**src/rtl/sat_pkg.sv**
```systemverilog
`default_nettype none
// ============================================================================
// Module      : sat_pkg
// Description : Shared types for the DPLL solver datapath. Holds the
//               backtrack FSM state encoding, the trace stack constants and
//               the trace stack entry layout used by the trace table and by
//               backtrack_unit.
// Revision    : 1.0 - initial release
// ============================================================================
package sat_pkg;

    // Width of the variable field in a trace entry (VARIABLE_INDEXES + 1).
    localparam int unsigned TRACE_VAR_W = 9;

    typedef enum logic [2:0] {
        IDLE  = 3'd0,
        CHECK = 3'd1,
        EVAL  = 3'd2,
        PUSH  = 3'd3,
        DONE  = 3'd4
    } bt_state_t;

    localparam logic TRACE_DECIDE = 1'b0;
    localparam logic TRACE_FORCED = 1'b1;
    localparam logic TRACE_POP    = 1'b0;
    localparam logic TRACE_PUSH   = 1'b1;

    // "type" is a reserved word, so the type field is named entry_type.
    typedef struct packed {
        logic                   entry_type;
        logic                   val;
        logic [TRACE_VAR_W-1:0] variable;
    } trace_entry_t;

    // Turns a popped decision into the entry pushed back after the flip:
    // a decision (0) comes back as forced (1) with the opposite value.
    function automatic trace_entry_t flip_entry(input trace_entry_t e);
        trace_entry_t f;
        f.entry_type = ~e.entry_type;
        f.val        = ~e.val;
        f.variable   = e.variable;
        return f;
    endfunction

endpackage
`default_nettype wire

```
**src/rtl/backtrack_unit.sv**
```systemverilog
`default_nettype none
// ============================================================================
// Module      : backtrack_unit
// Description : Conflict-side consumer of the DPLL trace stack. Pops entries
//               and unassigns their variables until the most recent decision
//               is found, then pushes that decision back as a forced entry
//               with the opposite value and reports the flipped literal. A
//               stack that drains without a decision reports UNSAT.
// Ports       : clk, reset (async, active-high)
//               start / busy / done / unsat    - control and status
//               flip_var / flip_val / depth    - backtrack result
//               trace_en, trace_rw, trace_*    - trace stack access port
//               trace_*_out, trace_empty       - trace stack pop data
//               var_we, var_idx, var_assigned,
//               var_value                      - variable-state write port
// Revision    : 1.0 - initial release
// ============================================================================
module backtrack_unit
    import sat_pkg::*;
#(
    parameter int NUM_VARIABLE     = 128,
    parameter int VARIABLE_INDEXES = 8
) (
    input  logic                        clk,
    input  logic                        reset,
    input  logic                        start,
    output logic                        busy,
    output logic                        done,
    output logic                        unsat,
    output logic [VARIABLE_INDEXES:0]   flip_var,
    output logic                        flip_val,
    output logic [VARIABLE_INDEXES:0]   depth,
    output logic                        trace_en,
    output logic                        trace_rw,
    output logic                        trace_type,
    output logic                        trace_val,
    output logic [VARIABLE_INDEXES:0]   trace_variable,
    input  logic                        trace_type_out,
    input  logic                        trace_val_out,
    input  logic [VARIABLE_INDEXES:0]   trace_variable_out,
    input  logic                        trace_empty,
    output logic                        var_we,
    output logic [VARIABLE_INDEXES:0]   var_idx,
    output logic                        var_assigned,
    output logic                        var_value
);

    localparam int VW = VARIABLE_INDEXES + 1;

    // The entry layout is fixed by the package; refuse to elaborate with a
    // variable index width that would not fit it.
    generate
        if ((VW != TRACE_VAR_W) || (NUM_VARIABLE > (1 << VW))) begin : g_param_guard
            $error("backtrack_unit: parameters do not match trace_entry_t");
        end
    endgenerate

    bt_state_t      r_state;
    trace_entry_t   r_entry;
    logic [VW-1:0]  r_depth;
    logic           r_unsat;
    logic [VW-1:0]  r_flip_var;
    logic           r_flip_val;
    trace_entry_t   w_push_entry;

    // ------------------------------------------------------------------------
    // Control FSM, popped-entry latch, depth counter and result registers.
    // Result registers are cleared when a start is accepted so the previous
    // result stays visible after done until the next backtrack begins.
    // ------------------------------------------------------------------------
    always_ff @(posedge clk or posedge reset) begin
        if (reset) begin
            r_state    <= IDLE;
            r_entry    <= '0;
            r_depth    <= '0;
            r_unsat    <= 1'b0;
            r_flip_var <= '0;
            r_flip_val <= 1'b0;
        end else begin
            case (r_state)
                IDLE: begin
                    if (start) begin
                        r_depth    <= '0;
                        r_unsat    <= 1'b0;
                        r_flip_var <= '0;
                        r_flip_val <= 1'b0;
                        r_state    <= CHECK;
                    end
                end
                CHECK: begin
                    if (trace_empty) begin
                        r_unsat <= 1'b1;
                        r_state <= DONE;
                    end else begin
                        // Saturate rather than wrap on very deep backtracks.
                        if (r_depth != '1) begin
                            r_depth <= r_depth + VW'(1);
                        end
                        r_state <= EVAL;
                    end
                end
                EVAL: begin
                    r_entry.entry_type <= trace_type_out;
                    r_entry.val        <= trace_val_out;
                    r_entry.variable   <= trace_variable_out;
                    r_state            <= (trace_type_out == TRACE_FORCED) ? CHECK : PUSH;
                end
                PUSH: begin
                    r_flip_var <= w_push_entry.variable;
                    r_flip_val <= w_push_entry.val;
                    r_state    <= DONE;
                end
                DONE: begin
                    r_state <= IDLE;
                end
                default: begin
                    r_state <= IDLE;
                end
            endcase
        end
    end

    assign unsat    = r_unsat;
    assign flip_var = r_flip_var;
    assign flip_val = r_flip_val;
    assign depth    = r_depth;

    // ------------------------------------------------------------------------
    // Strobes decoded from the state register. The pop in CHECK depends on
    // trace_empty in the same cycle, so it cannot be decided a cycle early.
    // ------------------------------------------------------------------------
    always_comb begin
        w_push_entry   = flip_entry(r_entry);
        busy           = (r_state != IDLE);
        done           = (r_state == DONE);
        trace_en       = 1'b0;
        trace_rw       = TRACE_POP;
        trace_type     = 1'b0;
        trace_val      = 1'b0;
        trace_variable = '0;
        var_we         = 1'b0;
        var_idx        = '0;
        var_assigned   = 1'b0;
        var_value      = 1'b0;
        case (r_state)
            CHECK: begin
                trace_en = ~trace_empty;
            end
            EVAL: begin
                // Pop data arrives this cycle; unassign it straight away.
                var_we  = 1'b1;
                var_idx = trace_variable_out;
            end
            PUSH: begin
                trace_en       = 1'b1;
                trace_rw       = TRACE_PUSH;
                trace_type     = w_push_entry.entry_type;
                trace_val      = w_push_entry.val;
                trace_variable = w_push_entry.variable;
                var_we         = 1'b1;
                var_idx        = w_push_entry.variable;
                var_assigned   = 1'b1;
                var_value      = w_push_entry.val;
            end
            default: begin
            end
        endcase
    end

endmodule
`default_nettype wire

```
**config.mk**
```make
export PLATFORM = ihp-sg13g2
export DESIGN_NAME = backtrack_unit
export DESIGN_NICKNAME = d
export VERILOG_FILES = /design/src/rtl/sat_pkg.sv /design/src/rtl/backtrack_unit.sv
export SDC_FILE = /design/constraint.sdc
export NUM_CORES = 1
export LEC_CHECK = 0
export BUFFER_PORTS_ARGS = -buffer_cell sg13g2_buf_2
export CAP_MARGIN = 0
export CORE_UTILIZATION = 55
export DETAILED_ROUTE_END_ITERATION = 6
export PLACE_DENSITY = 0.88
export RECOVER_POWER = 25
export SETUP_SLACK_MARGIN = 0.2
export SLEW_MARGIN = 20
export SYNTH_ARGS = -nofsm -noshare
export SYNTH_HDL_FRONTEND = slang
export SYNTH_SLANG_ARGS = --single-unit
```
**constraint.sdc**
```tcl
create_clock -name clk -period 1.59 [get_ports clk]
set_input_delay 0.0795 -clock clk [delete_from_list [all_inputs] [get_ports clk]]
set_output_delay 0.0795 -clock clk [all_outputs]
set_load 0.03 [all_outputs]
```
==> Implementation_results.wiki, run 1 <==
{| class="wikitable"
! Metric !! Value
|-
| Pin count of the biggest net entering global routing || 9
|-
| Critical Setup Path Class || reg2out
|-
| Kind of path behind the tightest hold check || in2reg
|-
| Launching element type of the critical path || register
|-
| Required time worst endpoint || roughly 1.5 ns
|-
| Tapcells inserted || 0
|-
| Die height || 110.9 microns
|-
| Setup Total Neg Slack || 0 ns
|-
| Worst-Skew Late Latency || 0.22 ns
|-
| Detail Route Metal3 WL || 2782 microns
|-
| Max-slew headroom at the worst pin || 89.67%
|-
| Post-layout net count || 278
|-
| Via count of the first global-routing pass || 1567
|-
| Total of warnings raised by yosys || 1
|-
| Number of placed I/O pins || 62
|-
| Total wire length || between 6000 and 7000 microns
|-
| Max H-tree Level || 3
|-
| Most numerous cell types in the synthesized netlist || dfrbpq_1, nand2_1, a21oi_1, inv_1, and2_1
|-
| Clock-pin transition on the worst setup and hold timing paths || 0.04 ns
|-
| Leakage power figure || around 120 nW
|-
| Number of rows created at floorplan || 19
|-
| Net Sw Power || 1.177 mW
|-
| Starting density of the core || a little under 60%
|-
| Switching power share of the total || around a third
|-
| Antenna violations before repair || 0
|-
| Timing endpoint of the critical path || trace_variable[0]
|-
| Clock period minus final worst setup slack || 1.248 ns
|-
| Worst hold slack across all endpoints || between 0.01 and 0.015 ns
|-
| Total number of vias || 1551
|-
| Port buffer count || 61
|-
| Relative area change from synthesis to final layout || 23.15%
|-
| Post-Route Skew || 0.008165 ns
|-
| Per-cell via count in the routed design || 5.809
|-
| Synth unique cells || 26
|-
| Die boundary width || 110.9 microns
|-
| Post-route ant nets || 0
|-
| Metal2 layer wirelength in the final routing || roughly 3700 microns
|-
| Number of fill cells in the layout || 258
|-
| Initial DRT Pass Iterations || 4
|-
| Overflow left after global routing || 0
|-
| Clock network fraction of total power || between 10% and 20%
|-
| Post-route clock period utilization || 78.52%
|-
| Maximum ir drop on the vdd rail || 13270 uV
|-
| Sort of element at the end of the critical path || output pin
|-
| Startpoint of the worst-slack reg-to-reg timing path || r_state[0]$_DFFE_PP0P_
|-
| Residual DRC || 0
|-
| Average detailed-routed wire length per instance || between 20 and 30 microns
|-
| Power Dens Cells || 903.5 nW/um^2
|-
| Register-to-Register Path Depth || 6
|-
| Internal Dissipation || 2.346 mW
|-
| Global-route wire length before repair || 10430 microns
|-
| Run status || finished clean
|-
| Area of the die || roughly 12000 sq um
|-
| Global-route usage over all layers || 7.725%
|-
| Yosys reg bits || 34
|-
| Arrival @ worst endpoint || 1.17 ns
|-
| Total chip power || 3.523 mW
|-
| Core Region || 5412 sq um
|-
| Detailed-placement wirelength estimate || 5543 microns
|-
| Pins over their fanout limit || 0
|-
| Syn_nets || 199
|-
| Max-slew violation total from the final report || 0
|-
| Clk sinks || 34
|-
| Cell chosen for the clock root || buf_4
|-
| Wire length on Metal4 || 224 microns
|-
| Crit-path max FO || 8
|-
| Instance count of the mapped netlist || 184
|-
| Worst setup path startpoint || r_state[2]$_DFFE_PP0P_
|-
| Final setup violation count || 0
|-
| Combinational power share || 36.6%
|-
| Synth Cell Area || 3166 sq um
|-
| Violation count after the first detailed-route iteration || 103
|-
| GP Congestion || slightly above 0.5
|-
| # Max-Cap Violations || 0
|-
| Synth Area per Inst || about 17 sq um
|-
| Most instantiated flip-flop cell in the synthesis netlist || dfrbpq_1
|-
| Area fraction of the dominant cell type after synthesis || approximately 53%
|-
| Cell type contributing the most total cell area after synthesis || dfrbpq_1
|-
| Flop2flop setup slack || 0.40 ns
|-
| Hold violation count in the final report || 0
|-
| Number of buffers added by the clock tree synthesis step || 9
|-
| Most instantiated library cell after synthesis || dfrbpq_1
|-
| Worst-case clock buffer depth || 2
|-
| Synth area leaders || dfrbpq_1, mux2_1, nand2_1, a21o_1, a21oi_1
|-
| Worst reg2reg path endpoint || depth[4]$_DFFE_PP0P_
|-
| Measured slew at the worst slew-check pin || 0.2590 ns
|-
| TritonCTS clock tree || built
|-
| Reg power frac || between 50 and 60%
|-
| Share of final-layout standard cells stronger than drive strength 1 || 29.59%
|-
| N_diodes || 0
|-
| RSZ-0062 raised after global routing || no
|-
| F_max || 801.0 MHz
|-
| Portion of the post-synthesis area used by sequential elements || a little over half
|}
## cell families after synthesis
kind of cell	Yosys count	share of synthesized area, %
AND/OR/NAND/NOR	72	20.40
AO/OA/AOI/OAI	41	13.98
flip-flops	34	52.61
buffers and inverters	25	6.132
multiplexers	12	6.877
## state kept, by name (all words and copies together) (netlist names)
| signal | cells |
|---|---|
| r_entry | 11 |
| flip_val | 1 |
| r_state | 3 |
| flip_var | 9 |
| unsat | 1 |
| depth | 9 |
## cells in the final DEF (no fill, tap or decap), types with 2 or more instances in the layout
cell type / instances
a21o_1: 12
nor3_2: 2
o21ai_1: 7
a21oi_2: 2
nand4_1: 6
or2_1: 2
a21oi_1: 15
nand3_1: 6
dfrbpq_1: 34
nand2b_1: 3
a221oi_1: 2
nor2_2: 5
a22oi_1: 3
inv_1: 21
buf_4: 9
mux2_1: 12
nor2_1: 6
buf_1: 18
nor3_1: 4
buf_2: 60
and2_1: 13
nand2_1: 22
## worst min-delay path by stage
stage	startpoint	to	cells past startpoint
2_1_floorplan	start	depth[8]$_DFFE_PP0P_	1
3_3_place_gp	trace_type_out	r_state[1]$_DFFE_PP0P_	2
3_5_place_dp	trace_type_out	r_state[1]$_DFFE_PP0P_	2
4_1_cts	trace_type_out	r_state[1]$_DFFE_PP0P_	2
5_1_grt	trace_type_out	r_state[1]$_DFFE_PP0P_	2
6_report	trace_type_out	r_state[1]$_DFFE_PP0P_	2
## worst max-delay path: stages, from the launching register on
cell      delay, ns
dfrbpq_1       0.22
nand2b_2       0.20
nor2_2         0.11
buf_1          0.16
and2_1         0.14
buf_2          0.12
## layout make-up
class | instances | area (sq um) | area share, %
Clock buffer | 9 | 130.6 | 3.350
Timing Repair Buffer | 78 | 675.0 | 17.31
Multi-Input combinational cell | 125 | 1314 | 33.69
Clock inverter | 6 | 32.66 | 0.8376
Sequential cell | 34 | 1666 | 42.72
Inverter | 15 | 81.65 | 2.094
## metrics by stage
stage          std cells  util [%]  instance area (sq um)  worst slack, ns
3_5_place_dp         250     68.66                   3716           0.4123
3_3_place_gp         250     68.66                   3716           0.4642
5_1_grt              267     72.04                   3899           0.2101
4_1_cts              265     71.67                   3879           0.2197
6_report             267     72.04                   3899           0.3415
2_1_floorplan        184         -                   3166           0.5559
## power groups by stage
stage	registers, mW	logic [mW]	clock network, mW
2_1_floorplan	1.92	0.796	0
3_3_place_gp	1.81	1.26	0
3_5_place_dp	1.82	1.29	0
4_1_cts	1.81	1.30	0.428
5_1_grt	1.85	1.40	0.475
6_report	1.81	1.29	0.425
## routing by layer
layer	global-route usage (%)	vias up	part of all wire, %
Metal5	0	-	0
Metal4	0	0	3.3
Metal3	11.15	44	41
Metal2	21.04	691	55
Metal1	-	816	-
## repair_timing
item,4_1_cts,5_1_grt
hold buffers,0,0
setup buffers,0,2
setup endpoints to repair,0,8
resized for setup,0,1
(Power assumes the default switching activity.)
==> inputs of run 2 (changes only) <==
Settings changed: CORE_UTILIZATION 55 to 51, PLACE_DENSITY 0.88 to 0.83.
Clock period 1.59 ns to 1.3 ns, I/O delays scaled along.
==> Implementation_results.wiki, run 2 (synthesis gave the netlist of run 1 again) <==
{| class="wikitable"
! Metric !! Value
|-
| Run status || finished clean (unchanged)
|-
| Worst-path cell chain || buf_2 > and2_1 > a21oi_1 > or2_1 > buf_2 > a21o_1 (was nand2b_2 > nor2_2 > buf_1 > and2_1 > buf_2)
|-
| Total number of vias || 1562 (was 1551)
|-
| Via count of the first global-routing pass || 1583 (was 1567)
|-
| Die boundary width || 113.8 microns (was 110.9 microns)
|-
| Required time worst endpoint || 1.41 ns (was 1.51 ns)
|-
| Net Sw Power || 1.449 mW (was 1.177 mW)
|-
| Kind of path behind the tightest hold check || in2reg (unchanged)
|-
| Max-slew headroom at the worst pin || 89.53% (was 89.67%)
|-
| Max-slew violation total from the final report || 0 (unchanged)
|-
| F_max || 936.6 MHz
|-
| Tapcells inserted || 0 (unchanged)
|-
| Maximum cell stage delay along the critical path || 0.24 ns (was 0.22 ns)
|-
| Global-route usage over all layers || 7.157% (was 7.725%)
|-
| Number of rows created at floorplan || 20 (was 19)
|-
| Placed cell area || 3727 sq um (was 3716 sq um)
|-
| Initial DRT Pass Iterations || 4 (unchanged)
|-
| Share of final-layout standard cells stronger than drive strength 1 || 34.93% (was 29.59%)
|-
| Worst-Skew Late Latency || 0.22 ns (about the same)
|-
| Number of buffers added by the clock tree synthesis step || 9 (unchanged)
|-
| Total wire length || 6544 microns (was 6739 microns)
|-
| # Max-Cap Violations || 0 (unchanged)
|-
| Port buffer count || 61 (unchanged)
|-
| Critical-path top delay cell || dfrbpq_1 (unchanged)
|-
| Startpoint of the lowest-slack hold path || trace_type_out (unchanged)
|-
| Core Region || 5915 sq um (was 5412 sq um)
|-
| Maximum ir drop on the vdd rail || 8336 uV (was 13270 uV)
|-
| Number of fill cells in the layout || 292 (was 258)
|-
| Hold violation count in the final report || 0 (unchanged)
|-
| Overflow left after global routing || 0 (unchanged)
|-
| Reg power frac || 50.0% (was 51.4%)
|-
| Detailed-placement wirelength estimate || 5076 microns (was 5543 microns)
|-
| Leakage power figure || 144.1 nW (was 117.9 nW)
|-
| Hold-fix buffers at CTS || 0 (unchanged)
|-
| Violation count after the first detailed-route iteration || 83 (was 103)
|-
| RSZ-0062 raised after global routing || yes (was no)
|-
| Utilization after layout || 67.70% (was 72.04%)
|-
| Startpoint of the worst-slack reg-to-reg timing path || r_state[0]$_DFFE_PP0P_ (unchanged)
|-
| Clk sinks || 34 (unchanged)
|-
| Sort of element at the end of the critical path || register (was output pin)
|-
| Clock network fraction of total power || 11.6% (was 12.1%)
|-
| Worst reg2reg path endpoint || flip_var[5]$_DFFE_PP0P_ (was depth[4]$_DFFE_PP0P_)
|-
| Number of placed I/O pins || 62 (unchanged)
|-
| Pins over their fanout limit || 0 (unchanged)
|-
| Average detailed-routed wire length per instance || 24.06 microns (was 25.24 microns)
|-
| Switching power share of the total || 32.84% (was 33.42%)
|-
| Area used by sequential logic in the layout || 1669 sq um (was 1666 sq um)
|-
| Total chip power || 4.414 mW (was 3.523 mW)
|-
| Depth of the critical timing path with buffers and inverters included || 6 (was 5)
|-
| Buf/Inv on CP || 2 (unchanged)
|-
| Most flops, register || r_entry (unchanged)
|-
| Area of the die || 12950 sq um (was 12290 sq um)
|-
| Final setup violation count || 0 (unchanged)
|-
| Global-route wire length before repair || 9964 microns (was 10430 microns)
|-
| TritonCTS clock tree || built (unchanged)
|-
| Antenna violations before repair || 0 (unchanged)
|-
| Power Dens Cells || 1102 nW/um^2 (was 903.5 nW/um^2)
|-
| End point of the most critical hold path || r_state[1]$_DFFE_PP0P_ (unchanged)
|-
| Area occupied by multi-input gates || 1314 sq um (unchanged)
|-
| N_diodes || 0 (unchanged)
|-
| Worst-case clock buffer depth || 2 (unchanged)
|-
| Worst Hold Depth || 2 (unchanged)
|-
| Critical Setup Path Class || reg2reg (was reg2out)
|-
| Register-to-Register Path Depth || 6 (unchanged)
|-
| Launching element type of the critical path || register (unchanged)
|-
| Critical Path Most Common Cell || buf_2
|-
| Clock-pin transition on the worst setup and hold timing paths || 0.04 ns (about the same)
|-
| Post-route clock period utilization || roughly 82%
|-
| Cell chosen for the clock root || buf_4 (unchanged)
|-
| Die height || 113.8 microns (was 110.9 microns)
|-
| Post-route ant nets || 0 (unchanged)
|-
| Clock period minus final worst setup slack || between 1 and 1.5 ns
|-
| Most common library cell in the layout ignoring fill and taps || buf_2 (unchanged)
|-
| Combinational power share || 38.4% (was 36.6%)
|-
| Pin count of the biggest net entering global routing || 9 (unchanged)
|-
| GP Congestion || 0.5109 (was 0.5058)
|-
| Setup Total Neg Slack || 0 ns (unchanged)
|-
| Per-cell via count in the routed design || 5.743 (was 5.809)
|-
| Finished Cell Area || 4004 sq um (was 3899 sq um)
|-
| Crit-path max FO || 8 (unchanged)
|-
| Starting density of the core || 53.53% (was 58.50%)
|-
| Most frequent cells in the layout || buf_2, dfrbpq_1, nand2_1, inv_1, a21oi_1 (was buf_2, dfrbpq_1, nand2_1, inv_1, buf_1)
|-
| Measured slew at the worst slew-check pin || 0.2624 ns (was 0.2590 ns)
|-
| Flop2flop setup slack || 0.23 ns (was 0.40 ns)
|-
| Max H-tree Level || 3 (unchanged)
|-
| Internal Dissipation || 2.965 mW (was 2.346 mW)
|-
| Post-Route Skew || 0.006343 ns (was 0.008165 ns)
|-
| CP delay by family, top || buffers and inverters (was simple AND/OR/NAND/NOR gates)
|-
| Max reg flops || 11 (unchanged)
|-
| Arrival @ worst endpoint || 1.17 ns (about the same)
|-
| Post-layout net count || 283 (was 278)
|-
| Relative area change from synthesis to final layout || 26.48% (was 23.15%)
|-
| Residual DRC || 0 (unchanged)
|}
-- run 2: repair_timing --
item | CTS | global route
pin swaps | 1 | 1
endpoints found under the setup margin | 19 | 32
setup buffers | 1 | 5
gates resized for setup | 9 | 9
-- run 2: cell type report --
| class | count | share of cell area [%] |
|---|---|---|
| Multi-Input combinational cell | 125 | 32.80 |
| Inverter | 15 | 2.175 |
| Sequential cell | 34 | 41.69 |
| Clock inverter | 6 | 0.8156 |
| Clock buffer | 9 | 3.262 |
| Timing Repair Buffer | 83 | 19.26 |
-- run 2: metrics by stage --
step	worst slack (ns)	cells	hold slack, ns
floorplan	0.2804	184	0.1444
global placement	0.2289	251	0.2262
detailed placement	0.2266	251	0.2362
CTS	0.2014	267	0.001830
global route	0.1475	272	0.001518
finish	0.2323	272	0.01379
-- run 2: how the worst max path moves through the flow --
| stage | start | end | slack (ns) |
|---|---|---|---|
| floorplan | r_state[2]$_DFFE_PP0P_ | var_value | 0.28 |
| global placement | r_state[0]$_DFFE_PP0P_ | flip_var[6]$_DFFE_PP0P_ | 0.23 |
| detailed placement | r_state[0]$_DFFE_PP0P_ | flip_var[6]$_DFFE_PP0P_ | 0.23 |
| CTS | r_state[0]$_DFFE_PP0P_ | flip_var[5]$_DFFE_PP0P_ | 0.20 |
| global route | r_state[0]$_DFFE_PP0P_ | flip_var[5]$_DFFE_PP0P_ | 0.15 |
| finish | r_state[0]$_DFFE_PP0P_ | flip_var[5]$_DFFE_PP0P_ | 0.23 |
-- run 2: power by group through the flow --
stage	Combinational, mW	Clock (mW)	Sequential (mW)
4_1_cts	1.62	0.519	2.20
5_1_grt	1.83	0.567	2.26
6_report	1.70	0.510	2.21
3_3_place_gp	1.56	0	2.21
2_1_floorplan	0.974	0	2.35
3_5_place_dp	1.59	0	2.22
-- run 2: layer usage --
| metal | wire length (microns) | global-route usage [%] |
|---|---|---|
| Metal3 | 2795 | 10.73 |
| Metal2 | 3566 | 18.87 |
| Metal5 | 0 | 0 |
| Metal4 | 182 | 0 |
==> inputs of run 3 (changes only) <==
Settings changed: ABC_AREA set to 1, CORE_UTILIZATION 51 to 50.
Clock period 1.3 ns to 1 ns, I/O delays scaled along.
==> Implementation_results.wiki, run 3 <==
{| class="wikitable"
! Metric !! Value
|-
| Run status || finished, violations left (was finished clean)
|-
| Violated checks || setup timing
|-
| Cell chosen for the clock root || buf_4 (unchanged)
|-
| Worst Slack Setup Final || -0.1843 ns (was 0.2323 ns)
|-
| Total number of vias || 1982 (was 1562)
|-
| Portion of the post-synthesis area used by sequential elements || 57.27% (was 52.61%)
|-
| Die height || 111.3 microns (was 113.8 microns)
|-
| Most instantiated flip-flop cell in the synthesis netlist || dfrbpq_1 (unchanged)
|-
| Worst Hold Depth || 3 (was 2)
|-
| Pin count of the biggest net entering global routing || 9 (unchanged)
|-
| Worst-Skew Late Latency || 0.22 ns (about the same)
|-
| # Max-Cap Violations || 0 (unchanged)
|-
| Max-slew headroom at the worst pin || 89.74% (was 89.53%)
|-
| Clock period minus final worst setup slack || 1.184 ns (was 1.068 ns)
|-
| RSZ-0062 raised after global routing || yes (unchanged)
|-
| Total wire length || 9641 microns (was 6544 microns)
|-
| Worst reg2reg path endpoint || depth[2]$_DFFE_PP0P_ (was flip_var[5]$_DFFE_PP0P_)
|-
| Final setup violation count || 44 (was 0)
|-
| Register-to-Register Path Depth || 8 (was 6)
|-
| Measured slew at the worst slew-check pin || 0.2572 ns (was 0.2624 ns)
|-
| Crit-path max FO || 8 (unchanged)
|-
| Detailed-placement wirelength estimate || 5052 microns (was 5076 microns)
|-
| Most numerous cell types in the synthesized netlist || dfrbpq_1, nand2_1, nor2_1 (was dfrbpq_1, nand2_1, a21oi_1, inv_1, and2_1)
|-
| Clock network fraction of total power || 11.7% (was 11.6%)
|-
| Kind of path behind the tightest hold check || in2reg (unchanged)
|-
| Startpoint of the lowest-slack hold path || trace_variable_out[4] (was trace_type_out)
|-
| CP delay by family, top || simple AND/OR/NAND/NOR gates (was buffers and inverters)
|-
| Required time worst endpoint || 1.10 ns (was 1.41 ns)
|-
| Instance count of the mapped netlist || 184 (unchanged)
|-
| Global-route usage over all layers || 8.665% (was 7.157%)
|-
| F_max || 844.4 MHz (was 936.6 MHz)
|-
| Pins over their fanout limit || 0 (unchanged)
|-
| Starting density of the core || 53.40% (was 53.53%)
|-
| Clock-pin transition on the worst setup and hold timing paths || 0.05 ns (was 0.04 ns)
|-
| N_diodes || 0 (unchanged)
|-
| Startpoint of the worst-slack reg-to-reg timing path || depth[0]$_DFFE_PP0P_ (was r_state[0]$_DFFE_PP0P_)
|-
| Number of placed I/O pins || 62 (unchanged)
|-
| Overflow left after global routing || 0 (unchanged)
|-
| Most common library cell in the layout ignoring fill and taps || buf_2 (unchanged)
|-
| Net Sw Power || 2.205 mW (was 1.449 mW)
|-
| Cell type contributing the most total cell area after synthesis || dfrbpq_1 (unchanged)
|-
| Synth Area per Inst || 15.81 sq um (was 17.21 sq um)
|-
| Combinational power share || 46.2% (was 38.4%)
|-
| Area fraction of the dominant cell type after synthesis || 57.27% (was 52.61%)
|-
| Total of warnings raised by yosys || 1 (unchanged)
|-
| Max-slew violation total from the final report || 0 (unchanged)
|-
| Worst-case clock buffer depth || 2 (unchanged)
|-
| Share of final-layout standard cells stronger than drive strength 1 || 50.00% (was 34.93%)
|-
| Arrival @ worst endpoint || 1.29 ns (was 1.17 ns)
|-
| Total chip power || 6.320 mW (was 4.414 mW)
|-
| Leakage power figure || 98.80 nW (was 144.1 nW)
|-
| Violation count after the first detailed-route iteration || 145 (was 83)
|-
| Maximum ir drop on the vdd rail || 12370 uV (was 8336 uV)
|-
| Switching power share of the total || 34.89% (was 32.84%)
|-
| Post-layout net count || 332 (was 283)
|-
| Critical Setup Path Class || reg2reg (unchanged)
|-
| Average detailed-routed wire length per instance || 29.94 microns (was 24.06 microns)
|-
| Initial DRT Pass Iterations || 4 (unchanged)
|-
| End point of the most critical hold path || r_entry[4]$_DFFE_PP0P_ (was r_state[1]$_DFFE_PP0P_)
|-
| Die boundary width || 111.3 microns (was 113.8 microns)
|-
| Setup Total Neg Slack || -4.346 ns (was 0 ns)
|-
| Synth unique cells || 22 (was 26)
|-
| Synth area leaders || dfrbpq_1, nand2_1, o21ai_1, nor2_1, a21o_1 (was dfrbpq_1, mux2_1, nand2_1, a21o_1, a21oi_1)
|-
| Antenna violations before repair || 0 (unchanged)
|-
| Flop2flop setup slack || -0.18 ns (was 0.23 ns)
|-
| Post-route clock period utilization || 118.4% (was 82.13%)
|-
| Residual DRC || 0 (unchanged)
|-
| Max reg flops || 11 (unchanged)
|-
| Syn_nets || 199 (unchanged)
|-
| Reg power frac || 42.1% (was 50.0%)
|-
| Port buffer count || 61 (unchanged)
|-
| Critical-path top delay cell || dfrbpq_2 (was dfrbpq_1)
|-
| Clk sinks || 34 (unchanged)
|-
| Buf/Inv on CP || 0 (was 2)
|-
| Synth Cell Area || 2908 sq um (was 3166 sq um)
|-
| Global-route wire length before repair || 11830 microns (was 9964 microns)
|-
| Yosys reg bits || 34 (unchanged)
|-
| Number of fill cells in the layout || 162 (was 292)
|-
| Core Region || 5447 sq um (was 5915 sq um)
|-
| Power Dens Cells || 1324 nW/um^2 (was 1102 nW/um^2)
|-
| Post-Route Skew || 0.01045 ns (was 0.006343 ns)
|-
| Sort of element at the end of the critical path || register (unchanged)
|-
| Worst setup path startpoint || depth[0]$_DFFE_PP0P_ (was r_state[0]$_DFFE_PP0P_)
|-
| Per-cell via count in the routed design || 6.155 (was 5.743)
|-
| Most flops, register || r_entry (unchanged)
|-
| Internal Dissipation || 4.115 mW (was 2.965 mW)
|-
| Post-route ant nets || 0 (unchanged)
|-
| Hold violation count in the final report || 0 (unchanged)
|-
| Number of rows created at floorplan || 19 (was 20)
|-
| Max H-tree Level || 3 (unchanged)
|-
| Launching element type of the critical path || register (unchanged)
|-
| Relative area change from synthesis to final layout || 64.07% (was 26.48%)
|-
| Via count of the first global-routing pass || 1757 (was 1583)
|-
| Area of the die || 12380 sq um (was 12950 sq um)
|-
| Tapcells inserted || 0 (unchanged)
|-
| GP Congestion || 0.5297 (was 0.5109)
|-
| Number of buffers added by the clock tree synthesis step || 9 (unchanged)
|-
| Maximum cell stage delay along the critical path || 0.20 ns (was 0.24 ns)
|-
| TritonCTS clock tree || built (unchanged)
|-
| Most frequent cells in the layout || buf_2, buf_1, dfrbpq_1, nand2_2 (was buf_2, dfrbpq_1, nand2_1, inv_1, a21oi_1)
|-
| Worst-path cell chain || nand2_2 > nor3_2 > nand3_1 > nor2b_2 > nand3_1 > nand2_2 > nand2_1 > nand2_1 (was buf_2 > and2_1 > a21oi_1 > or2_1 > buf_2 > a21o_1)
|}
-- run 3: routing by layer --
| metal | share of wire (%) | up-vias | global-route usage (%) | wire [microns] |
|---|---|---|---|---|
| Metal1 | - | 892 | - | - |
| Metal2 | 53 | 939 | 24.54 | 5073 |
| Metal3 | 35 | 145 | 11.78 | 3417 |
| Metal4 | 12 | 6 | 0 | 1121 |
| Metal5 | 0.29 | - | 0 | 28 |
-- run 3: kinds of logic after synthesis --
group                  share of synthesized area (%)
buffers and inverters                          6.425
multiplexers                                  0.6238
AO/OA/AOI/OAI                                  13.29
AND/OR/NAND/NOR                                22.40
flip-flops                                     57.27
-- run 3: timing repair --
action,CTS,global route
pin swaps,14,14
setup buffers,28,7
setup endpoints to repair,52,60
hold buffers,2,2
resized for setup,52,45
hold endpoints to repair,2,2
-- run 3: power by group through the flow --
| stage | logic [mW] | registers, mW | clock network (mW) |
|---|---|---|---|
| floorplan | 1.06 | 2.81 | 0 |
| global placement | 1.88 | 2.65 | 0 |
| detailed placement | 1.92 | 2.66 | 0 |
| CTS | 2.41 | 2.64 | 0.694 |
| global route | 3.10 | 2.69 | 0.802 |
| finish | 2.92 | 2.66 | 0.740 |
-- run 3: area by class of cell --
cell class,instances,area (sq um),area share (%)
multi-input cells,120,1208,25.32
inverters,24,159.7,3.346
clock inverters,6,32.66,0.6844
repair buffers,128,1555,32.59
clock buffers,10,137.9,2.890
flip-flops and latches,34,1678,35.17
-- run 3: metrics by stage --
stage / cell area (sq um) / utilization (%) / hold slack, ns / cells / setup slack [ns]
6_report: 4772 / 87.61 / 0.02079 / 322 / -0.1843
5_1_grt: 4772 / 87.61 / 0.01100 / 322 / -0.2367
4_1_cts: 4443 / 81.58 / 0.002705 / 313 / -0.05711
3_5_place_dp: 3721 / 68.32 / 0.2357 / 267 / -0.08475
3_3_place_gp: 3721 / 68.32 / 0.2294 / 267 / -0.01098
2_1_floorplan: 3039 / - / 0.1619 / 184 / -0.1241
-- run 3: worst max-delay path by stage --
| stage | depth (start not counted) | endpoint |
|---|---|---|
| after floorplan | 9 | depth[6]$_DFFE_PP0P_ |
| after global placement | 7 | flip_var[8]$_DFFE_PP0P_ |
| after detailed placement | 8 | depth[4]$_DFFE_PP0P_ |
| after CTS | 8 | depth[4]$_DFFE_PP0P_ |
| after global routing | 8 | depth[0]$_DFFE_PP0P_ |
| final | 8 | depth[2]$_DFFE_PP0P_ |
-- run 3: worst min-delay path: stages --
cell	delay, ns
buf_2	0.06
nand2_2	0.04
o21ai_1	0.04
